==> src/rtl/inst_memload.sv <==
// Load unit: issues data-SRAM word reads for LOAD instructions and returns a
// right-aligned, sign/zero-extended result; word-crossing loads take two reads.
module inst_memload #(
    parameter int ADDR_W = 32
) (
    input  logic              clk,
    input  logic              cpurst_n,
    input  logic              ld_req,
    input  logic [ADDR_W-1:0] ld_addr,
    input  logic [2:0]        ld_op,
    input  logic [4:0]        ld_regindex,
    input  logic              ld_kill,
    output logic              rd_cs,
    output logic [ADDR_W-1:0] rd_addr,
    input  logic [31:0]       rd_data,
    output logic              ld_valid,
    output logic [31:0]       ld_rdata,
    output logic [4:0]        ld_wb_regindex,
    output logic              ld_stall,
    output logic              ld_err
);

    localparam int WA_W = ADDR_W - 2;

    localparam logic [1:0] ST_IDLE  = 2'd0;
    localparam logic [1:0] ST_DATA  = 2'd1;
    localparam logic [1:0] ST_DATA2 = 2'd2;

    localparam logic [2:0] OP_LB  = 3'b000;
    localparam logic [2:0] OP_LH  = 3'b001;
    localparam logic [2:0] OP_LW  = 3'b010;
    localparam logic [2:0] OP_LBU = 3'b100;
    localparam logic [2:0] OP_LHU = 3'b101;

    function automatic logic op_legal(input logic [2:0] op);
        case (op)
            OP_LB, OP_LH, OP_LW, OP_LBU, OP_LHU: op_legal = 1'b1;
            default:                             op_legal = 1'b0;
        endcase
    endfunction

    function automatic logic op_crosses(input logic [2:0] op, input logic [1:0] b);
        case (op)
            OP_LH, OP_LHU: op_crosses = (b == 2'd3);
            OP_LW:         op_crosses = (b != 2'd0);
            default:       op_crosses = 1'b0;
        endcase
    endfunction

    // src is already shifted so the addressed byte sits in bits [7:0]
    function automatic logic [31:0] extract(input logic [2:0] op, input logic [31:0] src);
        case (op)
            OP_LB:   extract = {{24{src[7]}}, src[7:0]};
            OP_LBU:  extract = {24'h000000, src[7:0]};
            OP_LH:   extract = {{16{src[15]}}, src[15:0]};
            OP_LHU:  extract = {16'h0000, src[15:0]};
            OP_LW:   extract = src;
            default: extract = 32'h00000000;
        endcase
    endfunction

    logic [1:0]      state_q, state_d;
    logic [1:0]      byte_q, byte_d;
    logic [2:0]      op_q, op_d;
    logic [4:0]      regidx_q, regidx_d;
    logic [4:0]      wb_idx_q, wb_idx_d;
    logic [WA_W-1:0] nxt_q, nxt_d;
    logic            cross_q, cross_d;
    logic [31:0]     lo_word_q, lo_word_d;
    logic            err_q, err_d;

    logic              stall_s;
    logic              accept_s;
    logic              valid_s;
    logic              rd_cs_s;
    logic [ADDR_W-1:0] rd_addr_s;
    logic [63:0]       pair_s;
    logic [31:0]       src_s;
    logic [31:0]       rdata_s;

    // Request acceptance, SRAM read issue, result extraction and next state
    always_comb begin
        state_d   = state_q;
        byte_d    = byte_q;
        op_d      = op_q;
        regidx_d  = regidx_q;
        nxt_d     = nxt_q;
        cross_d   = cross_q;
        lo_word_d = lo_word_q;
        wb_idx_d  = wb_idx_q;
        rd_cs_s   = 1'b0;
        rd_addr_s = {ADDR_W{1'b0}};

        stall_s  = !ld_kill && (state_q == ST_DATA) && cross_q;
        accept_s = cpurst_n && ld_req && !ld_kill && op_legal(ld_op) && !stall_s;
        valid_s  = !ld_kill && (((state_q == ST_DATA) && !cross_q) || (state_q == ST_DATA2));
        err_d    = ld_req && !ld_kill && !op_legal(ld_op) && !stall_s;

        pair_s = {rd_data, lo_word_q} >> {byte_q, 3'b000};
        if (state_q == ST_DATA2) begin
            src_s = pair_s[31:0];
        end else begin
            src_s = rd_data >> {byte_q, 3'b000};
        end

        if (accept_s) begin
            rd_cs_s   = 1'b1;
            rd_addr_s = {ld_addr[ADDR_W-1:2], 2'b00};
            byte_d    = ld_addr[1:0];
            op_d      = ld_op;
            regidx_d  = ld_regindex;
            nxt_d     = ld_addr[ADDR_W-1:2] + {{(WA_W-1){1'b0}}, 1'b1};
            cross_d   = op_crosses(ld_op, ld_addr[1:0]);
        end else if (stall_s) begin
            // second word of a crossing load; word address wraps naturally
            rd_cs_s   = 1'b1;
            rd_addr_s = {nxt_q, 2'b00};
            lo_word_d = rd_data;
        end else begin
            rd_cs_s   = 1'b0;
        end

        if (valid_s) begin
            rdata_s  = extract(op_q, src_s);
            wb_idx_d = regidx_q;
        end else begin
            rdata_s  = 32'h00000000;
        end

        if (ld_kill) begin
            state_d = ST_IDLE;
        end else begin
            case (state_q)
                ST_IDLE:  state_d = accept_s ? ST_DATA : ST_IDLE;
                ST_DATA:  state_d = cross_q ? ST_DATA2 : (accept_s ? ST_DATA : ST_IDLE);
                ST_DATA2: state_d = accept_s ? ST_DATA : ST_IDLE;
                default:  state_d = ST_IDLE;
            endcase
        end
    end

    // State and holding registers
    always_ff @(posedge clk or negedge cpurst_n) begin
        if (!cpurst_n) begin
            state_q   <= ST_IDLE;
            byte_q    <= 2'b00;
            op_q      <= 3'b000;
            regidx_q  <= 5'd0;
            wb_idx_q  <= 5'd0;
            nxt_q     <= {WA_W{1'b0}};
            cross_q   <= 1'b0;
            lo_word_q <= 32'h00000000;
            err_q     <= 1'b0;
        end else begin
            state_q   <= state_d;
            byte_q    <= byte_d;
            op_q      <= op_d;
            regidx_q  <= regidx_d;
            wb_idx_q  <= wb_idx_d;
            nxt_q     <= nxt_d;
            cross_q   <= cross_d;
            lo_word_q <= lo_word_d;
            err_q     <= err_d;
        end
    end

    assign rd_cs          = rd_cs_s;
    assign rd_addr        = rd_addr_s;
    assign ld_valid       = valid_s;
    assign ld_rdata       = rdata_s;
    assign ld_wb_regindex = valid_s ? regidx_q : wb_idx_q;
    assign ld_stall       = stall_s;
    assign ld_err         = err_q;

endmodule
==> config.mk <==
export PLATFORM = asap7
export DESIGN_NAME = inst_memload
export DESIGN_NICKNAME = d
export VERILOG_FILES = /design/src/rtl/inst_memload.sv
export SDC_FILE = /design/constraint.sdc
export NUM_CORES = 1
export LEC_CHECK = 0
export BUFFER_PORTS_ARGS = -buffer_cell BUFx2_ASAP7_75t_R
export CAP_MARGIN = 0
export CORE_MARGIN = 0.75
export CORE_UTILIZATION = 52
export CORNER = TC
export CTS_CLUSTER_SIZE = 28
export DETAILED_ROUTE_END_ITERATION = 16
export GPL_ROUTABILITY_DRIVEN = 0
export GPL_TIMING_DRIVEN = 0
export PLACE_DENSITY = 0.8
export RECOVER_POWER = 25
export SLEW_MARGIN = 20
export SYNTH_ARGS = -nofsm -noshare
export SYNTH_HDL_FRONTEND = slang
export SYNTH_SLANG_ARGS = --single-unit
export TNS_END_PERCENT = 5
==> constraint.sdc <==
# times in ps, capacitances in fF
create_clock -name clk -period 370 [get_ports clk]
set_input_delay 74 -clock clk [delete_from_list [all_inputs] [get_ports clk]]
set_output_delay 74 -clock clk [all_outputs]
set_load 2 [all_outputs]
---- Yosys cells after proc, flatten, opt, wreduce, memory -nomap -nowiden ----
Index checks and enable logic that the tools add are counted.
word-level totals
  flip-flop bits (word level) ............. 81
  input bits .............................. 76
  output and inout bits ................... 73
  logic and storage cells ................. 62
cells by class
  add/subtract/negate cells ............... 1
  equal/unequal tests ..................... 11
  shift-type cells ........................ 2
  multiplexer cells ....................... 14
  bitwise operators ....................... 1
  reductions and logical operators ........ 24
operator list
  operator               count
  $pmux 32 s5            1
  $mux 32                4
  $shr 64x5->32          1
  $shr 32x5->32          1
  $add 30x1->30 const B  1
  $eq 3x3->1 const B     4
  $logic_and 1x1->1      11
  $eq 3x1->1 const B     2
  $eq 3x2->1 const B     2
  $logic_not 3->1        2
  $mux 5                 1
  $reduce_or 5->1        1
  $eq 2x2->1 const B     2
  $logic_not 1->1        4
  $mux 1                 4
  $mux 2                 2
  $pmux 2 s2             1
  $reduce_or 2->1        2
  $eq 2x1->1 const B     1
  $logic_not 2->1        1
  $pmux 1 s2             1
  $reduce_and 2->1       1
  $reduce_bool 2->1      1
  $logic_or 1x1->1       1
  $not 1->1              1

---- Logic depth before layout (Yosys ltp) ----
Gate-level depths: netlist of the first run.
  depth after elaboration ................. 9
  depth in mapped cells ................... 10
  gate-level depth less buffers ........... 7

---- Worst setup path before layout of the first run ----
OpenSTA, ideal clock, no wires.
  path kind ............................... reg-to-output
  start point ............................. register state_q[1]
  end point ............................... output ld_rdata[17]
  arrival ................................. 302.9 ps
  data required time ...................... 296.0 ps
  slack ................................... -6.9 ps
  cell stages (with the launch flop) ...... 10
  path buffers ............................ 2
  cell sequence ........................... DFFASRHQNx1 > INVx2 > OR3x1 > AO21x1 > BUFx6f > INVx5 > AND2x4 > AND5x2 > BUFx6f > AO211x2
between the ends
  longest elaborated chain between the ends .. 5
  elaborated cells between the ends (all ways) .. 8
  those cells by class .................... eq/ne: 2; mux: 3; reduce/logical: 3
RTL lines
  element                 line  text
  start, declared         62    logic [1:0] state_q, state_d;
  start signal, assigned  155   state_q <= state_d;
  $eq 2x1->1              96    valid_s = !ld_kill && (((state_q == ST_DATA) && !cross_q) || (state_q == ST_DATA2));
  $logic_and 1x1->1       96
  $logic_or 1x1->1 *      96
  $logic_and 1x1->1 *     96
  net ld_valid            16    output logic ld_valid,
  $mux 32 *               123   if (valid_s) begin
  end, declared           17    output logic [31:0] ld_rdata,
The timed path passes the listed nets; every way through them passes the cells marked *.

---- Worst setup path in the final report of the first run ----
  start point ............................. register byte_q[0]
  end point ............................... output ld_rdata[31]
between the ends
  longest elaborated chain between the ends .. 4
  elaborated cells between the ends (all ways) .. 5
  those cells by class .................... shift: 2; mux: 3
RTL lines
  element                                         line     text
  start, declared                                 63       logic [1:0] byte_q, byte_d;
  start signal, assigned                          156      byte_q <= byte_d;
  $shr 32x5->32 or $shr 64x5->32 (tied branches)  103, 99
  $mux 32 *                                       100      if (state_q == ST_DATA2) begin
  $pmux 32 s5 *                                   52       case (op)
  $mux 32 *                                       123
Mark *: on every way between the ends. The rest lies on a longest branch, timed or not.

==> impl_metrics.json, run 1 <==
{
  "ys_ff_latch": 81,
  "ctsRootBufferMaster": "BUFx4",
  "nNetsFinal": 1124,
  "cts_buffers": 9,
  "clock-sinks": 81,
  "tightest_slew_ps": 126.7,
  "finalNonFillerCells": 1152,
  "fillCellCount": 1013,
  "coreArea_um2": 183.0,
  "rsz0062_at_grt": "yes",
  "dp.cells": 1105,
  "slowest_stage": "DFFASRHQNx1",
  "max_stage_delay_ps": 66,
  "viasPerCell": 7.786,
  "ys.flop_type": "DFFASRHQNx1",
  "synth.top_cells.by_count": "AO21x1 (100), DFFASRHQNx1 (81), AND2x2 (72)",
  "drv_slew": 0,
  "setup_viol": 69,
  "grt_pass1_vias": 8081,
  "ff2ff_path_depth": 8,
  "syn_area_um2": 95.97,
  "clk_latency_ps": 67,
  "drv_cap": 0,
  "crit_path_frequent_cell": "BUFx6f",
  "overflow": 0,
  "area_delta_synth_final_pct": 25.68,
  "ir_drop_v": 0.002374,
  "yosys.area.top_type": "DFFASRHQNx1",
  "power.share.clock_pct": 17.2,
  "synth_top_area_share_pct": 32.00,
  "sw_frac_of_total_pct": 36.25,
  "dr.pass1.iters": 4,
  "cp-start-kind": "register",
  "power.switching_mw": 0.3348,
  "die_area_um2": 227.5,
  "min_path_type": "in -> async",
  "numPortBuffers": 146,
  "timing.rr.start": "state_q[1]",
  "finalHoldViolCount": 0,
  "whs_ps": 15.79,
  "dpl.hpwl_um": 2011,
  "initial_core_util_pct": 52.45,
  "clk_pin_slew_ps": 28,
  "yosysSeqAreaShare_pct": 32.00,
  "synth_most_common_cell": "AO21x1",
  "period_minus_slack_ps": 463.7,
  "drt_first_iter_violations": 280,
  "grt_max_degree": 37,
  "cp-end-kind": "output port",
  "setup-tns-final_ps": -4942,
  "powerDensity_nw_per_um2": 7659,
  "post_drt_wl_per_cell_um": 2.322,
  "fmax_ghz": 2.156,
  "crit_type": "reg -> out",
  "finClkSkew_ps": 4.619,
  "cts_tree": "done",
  "crit_fanout": 5,
  "antenna_cells": 0,
  "wirelength_um": 2675,
  "startpoint": "byte_q[0]",
  "yosysWarningCount": 1,
  "clockBufferDepth": 2,
  "cp.depth": 10,
  "setup_ws_ps": -93.72,
  "ctsHoldBuffers": 0,
  "syn_avg_cell_area_um2": 0.1237,
  "grt_pass1_wl_um": 4045,
  "std_cell_rows": 50,
  "h-tree-depth": 3,
  "p_int_mw": 0.5888,
  "p_leak_nw": 109.4,
  "p_comb_share_pct": 43.3,
  "outcome": "complete, but fails checks",
  "cp_cell_sequence": "BUFx6f -> BUFx6f -> BUFx3 -> AND4x1 -> OR4x1 -> AO22x2 -> AND2x4 -> BUFx6f -> OR3x1 -> BUFx3",
  "die_w_um": 15.08,
  "ant_nets": 0,
  "fin_crit_sh_pct": 125.3,
  "synth-async-reset-ratio_pct": 100.0,
  "synth_area_leaders": "DFFASRHQNx1 (32%), AO21x1 (9.1%), AND2x2 (6.6%)",
  "post-route-drc-count": 0,
  "cp_top_family": "simple AND/OR/NAND/NOR gates",
  "drive_gt1_share_pct": 44.11,
  "grt_util_all_layers_pct": 14.02,
  "crit_buf_inv": 5,
  "top_level_ports": 149,
  "seq_power_share_pct": 39.5,
  "maxSlewHeadroom_pct": 60.40,
  "num_vias": 8969,
  "syn_inst": 776,
  "violations": "negative setup slack",
  "die_y_um": 15.08,
  "crit_arrival_ps": 390,
  "required_ps": 296,
  "ys_types": 39,
  "dp_slack_ps": -56.66
}
## metal layers
| layer | share of wire, % | wire length [µm] | track usage (%) |
|---|---|---|---|
| M7 | 0 | 0 | 0 |
| M4 | 14 | 382 | 4.541 |
| M5 | 3.5 | 94 | 3.789 |
| M3 | 49 | 1315 | 28.93 |
| M2 | 33 | 882 | 31.03 |
| M6 | 0 | 0 | 0 |
## final timing paths
check                           endpoint  slack [ps]
max                         ld_rdata[31]         -94
min                         lo_word_q[9]          16
max reg2reg                    nxt_q[15]          31
min reg2reg                  wb_idx_q[1]          55
max in group asynchronous  lo_word_q[21]         238
min in group clk                  ld_err          20
## flip-flops by register name (all words and copies together), names as in the netlist
signal,count
regidx_q,5
nxt_q,30
ld_err,1
cross_q,1
state_q,2
byte_q,2
op_q,3
lo_word_q,32
wb_idx_q,5
## logic make-up after synthesis
group,count (synthesis),synth area share (%)
AOI/OAI and AO/OA,279,30.90
and+or+nand+nor,249,24.10
buffers and inverters,146,9.739
DFF,81,32.00
xor gates and xnor gates,19,3.175
other,2,0.09116
## final cells by class
type	count	area, µm²	area share (%)
inverter	70	3.266	2.708
clock buffer	10	1.094	0.9067
multi-input combinational	548	56.15	46.55
timing repair buffer	179	14.71	12.20
clock inverter	5	0.4957	0.4110
tap	100	2.916	2.418
tie	83	3.630	3.010
sequential	81	30.71	25.46
buffer	76	7.640	6.335
## power groups by stage
stage	Clock (mW)	Sequential (mW)	Combinational, mW
floorplan	0	0.364	0.291
finish	0.159	0.365	0.400
global route	0.168	0.368	0.414
global placement	0	0.371	0.364
detailed placement	0	0.372	0.370
CTS	0.161	0.364	0.386
## stage by stage
step / instance area, µm² / power, mW / utilization (%)
3_5_place_dp: 113.7 / 0.7417 / 62.16
6_report: 120.6 / 0.9237 / 65.91
4_1_cts: 119.3 / 0.9110 / 65.22
3_3_place_gp: 113.1 / 0.7350 / 61.80
5_1_grt: 120.6 / 0.9498 / 65.91
2_1_floorplan: 99.52 / 0.6556 / -
## placed cells by master (no fill, tap or decap), drive strengths merged, types with 34 or more instances in the layout
cell,n
OA21,47
AO32,45
OR3,34
DFFASRHQN,81
OA211,38
AND2,75
TIEHI,81
AND4,41
INV,75
AO21,100
BUF,265
## repair_timing
item,CTS,global route
gates resized for setup,77,37
setup endpoints to repair,69,70
setup buffers,21,6
gates cloned,4,1
pin swaps,22,11
Power figures use the tool's default switching activity.
==> inputs of run 2 (changes only) <==
--- a/config.mk
+++ b/config.mk
@@ -8,13 +8,13 @@
 export BUFFER_PORTS_ARGS = -buffer_cell BUFx2_ASAP7_75t_R
 export CAP_MARGIN = 0
 export CORE_MARGIN = 0.75
-export CORE_UTILIZATION = 52
+export CORE_UTILIZATION = 46
 export CORNER = TC
 export CTS_CLUSTER_SIZE = 28
 export DETAILED_ROUTE_END_ITERATION = 16
 export GPL_ROUTABILITY_DRIVEN = 0
 export GPL_TIMING_DRIVEN = 0
-export PLACE_DENSITY = 0.8
+export PLACE_DENSITY = 0.72
 export RECOVER_POWER = 25
 export SLEW_MARGIN = 20
 export SYNTH_ARGS = -nofsm -noshare
==> impl_metrics.json, run 2 (synthesized netlist as in run 1, its figures left out) <==
{
  "final_cell_mix": "BUFx2 (152), AO21x1 (100), DFFASRHQNx1 (81), TIEHIx1 (81), AND2x2 (71)",
  "tightest_slew_ps": 87.63,
  "cp-start-kind": "register",
  "outcome": "complete, but fails checks",
  "crit_type": "reg -> out",
  "ant_nets": 0,
  "setup-tns-final_ps": -5040,
  "slowest_stage": "DFFASRHQNx1",
  "coreArea_um2": 206.3,
  "dp.cells": 1111,
  "required_ps": 296,
  "numPortBuffers": 146,
  "wirelength_um": 2698,
  "overflow": 0,
  "nNetsFinal": 1120,
  "cp_cell_sequence": "INVx3 -> BUFx6f -> BUFx4f -> AND4x1 -> OR4x1 -> AO32x1 -> AND2x2 -> OR3x1 -> BUFx2",
  "cp-end-kind": "output port",
  "crit_arrival_ps": 395,
  "viasPerCell": 7.636,
  "num_vias": 8820,
  "initial_core_util_pct": 46.51,
  "clk_latency_ps": 66,
  "finClkSkew_ps": 4.051,
  "post_drt_wl_per_cell_um": 2.336,
  "cp_top_family": "simple AND/OR/NAND/NOR gates",
  "drive_gt1_share_pct": 43.95,
  "ctsRootBufferMaster": "BUFx4",
  "post-route-drc-count": 0,
  "layout_commonest_cell": "BUFx2",
  "grt_pass1_vias": 7728,
  "die_y_um": 15.94,
  "grt_pass1_wl_um": 4017,
  "maxSlewHeadroom_pct": 72.62,
  "die_w_um": 15.94,
  "fin_util_pct": 58.38,
  "drv_cap": 0,
  "dp_slack_ps": -77.23,
  "powerDensity_nw_per_um2": 7651,
  "cts_tree": "done",
  "h-tree-depth": 3,
  "power_mw": 0.9217,
  "die_area_um2": 254.2,
  "final_area_um2": 120.5,
  "clk_pin_slew_ps": 28,
  "fin_crit_sh_pct": 126.7,
  "cts_buffers": 9,
  "drt_first_iter_violations": 172,
  "top_regs": "lo_word_q (32), nxt_q (30)",
  "crit_fanout": 10,
  "dr.pass1.iters": 4,
  "finalNonFillerCells": 1155,
  "top_level_ports": 149,
  "drv_slew": 0,
  "post_dp_cell_area_um2": 113.9,
  "p_leak_nw": 107.9,
  "clockBufferDepth": 2,
  "whs_ps": 17.00,
  "violations": "negative setup slack",
  "dpl.hpwl_um": 2064,
  "std_cell_rows": 53,
  "ir_drop_v": 0.002733,
  "min_path_type": "in -> async",
  "grt_max_degree": 34,
  "rsz0062_at_grt": "yes",
  "clock-sinks": 81,
  "max_stage_delay_ps": 79,
  "setup_viol": 70,
  "largest_reg_flops": 32,
  "period_minus_slack_ps": 468.9,
  "fmax_ghz": 2.132,
  "grt_util_all_layers_pct": 12.83,
  "area_delta_synth_final_pct": 25.52,
  "finalHoldViolCount": 0,
  "crit_buf_inv": 4,
  "setup_ws_ps": -98.95,
  "top_register": "lo_word_q",
  "antenna_cells": 0
}
## run 2: metal layers
| metal | vias up | routed length [µm] | global-route usage (%) |
|---|---|---|---|
| M2 | 4797 | 951 | 29.27 |
| M5 | 2 | 68 | 2.536 |
| M3 | 695 | 1339 | 26.74 |
| M1 | 3244 | - | - |
| M6 | 0 | 1 | 0 |
| M4 | 82 | 336 | 3.801 |
| M7 | - | 0 | 0 |
## run 2: area by class of cell
| class | count | area, µm² |
|---|---|---|
| timing repair buffer | 175 | 14.36 |
| tap | 106 | 3.091 |
| timing repair inverter | 1 | 0.05832 |
| inverter | 70 | 3.251 |
| clock inverter | 5 | 0.6707 |
| sequential | 81 | 30.71 |
| tie | 83 | 3.630 |
| buffer | 76 | 7.523 |
| multi-input combinational | 547 | 56.00 |
| clock buffer | 11 | 1.166 |
| fill | 1187 | 85.86 |
## run 2: worst paths after layout
check                       startpoint           end  slack, ps  cells past startpoint
setup / recovery            state_q[1]  ld_rdata[18]        -99                      9
min in group clk                ld_req        ld_err         23                      2
hold reg to reg            wb_idx_q[0]   wb_idx_q[0]         55                      1
hold / removal                cpurst_n  lo_word_q[1]         17                      2
max in group asynchronous     cpurst_n     nxt_q[25]        279                      3
setup reg to reg            state_q[1]       cross_q         35                      8
## run 2: worst register-to-register path, stage by stage, from the launching register on
cell and delay, ps:
DFFASRHQNx1 81, INVx3 25, BUFx6f 26, OR3x1 20
BUFx3 30, AND2x2 28, BUFx2 39, BUFx3 41
OA21x2 27
## run 2: report_power, final
group,total (mW),switching (mW),internal (mW)
sequential,0.364,0.0389,0.325
clock,0.164,0.101,0.0631
combinational,0.394,0.194,0.199
total,0.922,0.334,0.587
## run 2: repair_timing
action                     4_1_cts  5_1_grt
hold endpoints to repair         2        6
hold buffers                     1        2
cloned                           4        0
setup buffers                   19        2
resized for setup              100        8
pin swaps                       17        6
setup endpoints to repair       70       70
==> inputs of run 3 (changes only) <==
==> constraint.sdc (replaced) <==
# times in ps, capacitances in fF
create_clock -name clk -period 370 [get_ports clk]
set_input_delay 0 -clock clk [delete_from_list [all_inputs] [get_ports clk]]
set_output_delay 0 -clock clk [all_outputs]
set_load 2 [all_outputs]
==> impl_metrics.json, run 3 (synthesized netlist as in run 1, its figures left out) <==
{
  "period_minus_slack_ps": 394.1,
  "grt_pass1_wl_um": 4442,
  "clock-sinks": 81,
  "cp-start-kind": "register",
  "dr.pass1.iters": 4,
  "nNetsFinal": 1313,
  "p_leak_nw": 121.5,
  "ant_nets": 0,
  "grt_pass1_vias": 8749,
  "ir_drop_v": 0.002282,
  "clk_pin_slew_ps": 29,
  "crit_fanout": 10,
  "fillCellCount": 1163,
  "crit_type": "reg -> out",
  "rsz0062_at_grt": "yes",
  "fmax_ghz": 2.538,
  "wl_m2_um": 985,
  "crit_arrival_ps": 394,
  "clk_latency_ps": 68,
  "fin_crit_sh_pct": 106.5,
  "power_mw": 0.9840,
  "violations": "negative setup slack",
  "min_path_type": "in -> reg",
  "die_w_um": 15.94,
  "m4WireLength_um": 396,
  "finalHoldViolCount": 0,
  "cts_buffers": 9,
  "drv_cap": 0,
  "powerDensity_nw_per_um2": 7310,
  "drv_slew": 0,
  "outcome": "complete, but fails checks",
  "required_ps": 370,
  "ctsRootBufferMaster": "BUFx4",
  "post_drt_wl_per_cell_um": 2.159,
  "numPortBuffers": 146,
  "startpoint": "byte_q[0]",
  "initial_core_util_pct": 46.51,
  "std_cell_rows": 53,
  "grt_max_degree": 30,
  "clockBufferDepth": 2,
  "top_level_ports": 149,
  "whs_ps": 1.795,
  "tightest_slew_ps": 136.2,
  "maxSlewHeadroom_pct": 57.43,
  "dpl.hpwl_um": 2080,
  "top_regs": "lo_word_q (32), nxt_q (30)",
  "drt_first_iter_violations": 256,
  "final_cell_mix": "BUFx2 (357), AO21x1 (99), DFFASRHQNx1 (81), TIEHIx1 (81), AND2x2 (71)",
  "area_delta_synth_final_pct": 40.28,
  "min_from": "rd_data[24]",
  "num_vias": 9714,
  "die_y_um": 15.94,
  "overflow": 0,
  "cp-end-kind": "output port",
  "finClkSkew_ps": 5.503,
  "timing.rr.start": "state_q[1]",
  "viasPerCell": 7.206,
  "die_area_um2": 254.2,
  "h-tree-depth": 3,
  "largest_reg_flops": 32,
  "post-route-drc-count": 0,
  "layout_commonest_cell": "BUFx2",
  "setup_ws_ps": -24.07,
  "grt_util_all_layers_pct": 13.94,
  "antenna_cells": 0,
  "setup_viol": 33,
  "top_register": "lo_word_q",
  "wl_m3_um": 1451,
  "drive_gt1_share_pct": 52.82,
  "wirelength_um": 2910,
  "coreArea_um2": 206.3,
  "cts_tree": "done"
}
[run 3: path summary, 6_finish.rpt]
check                                 to  slack [ps]  cells after the start
min reg2reg                  wb_idx_q[0]          55                      1
min in group asynchronous   lo_word_q[9]          10                      5
max                         ld_rdata[30]         -24                      9
min                        lo_word_q[24]           2                      5
max in group asynchronous  lo_word_q[27]         271                      6
max reg2reg                  regidx_q[2]          15                      9
[run 3: routing by layer]
metal  global-route usage (%)  up-vias  part of all wire [%]
M6                          0        0                     0
M7                          0        -                     0
M2                      31.58     5169                    34
M5                      2.997        0                   2.6
M3                      29.14      807                    50
M4                      3.991      108                    14
M1                          -     3630                     -
[run 3: through the flow]
step / cells / setup WS (ps) / utilization [%] / area, µm² / setup TNS [ps]
finish: 1348 / -24.07 / 65.25 / 134.6 / -511.6
global route: 1348 / -37.21 / 65.25 / 134.6 / -1243
CTS: 1347 / -23.84 / 64.98 / 134.1 / -501.1
detailed placement: 1111 / 18.45 / 55.20 / 113.9 / 0
global placement: 1109 / -74.93 / 54.89 / 113.2 / -1750
floorplan: 857 / 64.31 / - / 99.51 / 0
[run 3: layout make-up]
type                       count  area (µm²)  share of cell area, %
clock buffer                  10       1.094                 0.8123
sequential                    81       30.71                  22.81
inverter                      70       3.237                  2.404
clock inverter                 6      0.8311                 0.6174
timing repair buffer         370       28.36                  21.07
buffer                        75       7.640                  5.675
tie                           83       3.630                  2.697
tap                          106       3.091                  2.296
multi-input combinational    547       56.03                  41.62
[run 3: critical path, cell delays in order (launching register included)]
cell and delay [ps]:
DFFASRHQNx1 67, BUFx6f 26, BUFx6f 18, BUFx2 29, OA211x2 44, OR3x1 35
AO32x1 36, AND2x2 22, OR3x1 28, BUFx3 20
[run 3: power breakdown]
part,internal (mW),total (mW),switching (mW)
clock,0.0631,0.169,0.106
sequential,0.325,0.366,0.0406
combinational,0.241,0.449,0.209
[run 3: what timing repair did]
| item | CTS | global route |
|---|---|---|
| hold buffers | 197 | 2 |
| gates resized for setup | 76 | 25 |
| cloned | 1 | 0 |
| setup endpoints to repair | 64 | 63 |
| hold endpoints to repair | 155 | 2 |
| pin swaps | 18 | 9 |
| setup buffers | 22 | 0 |
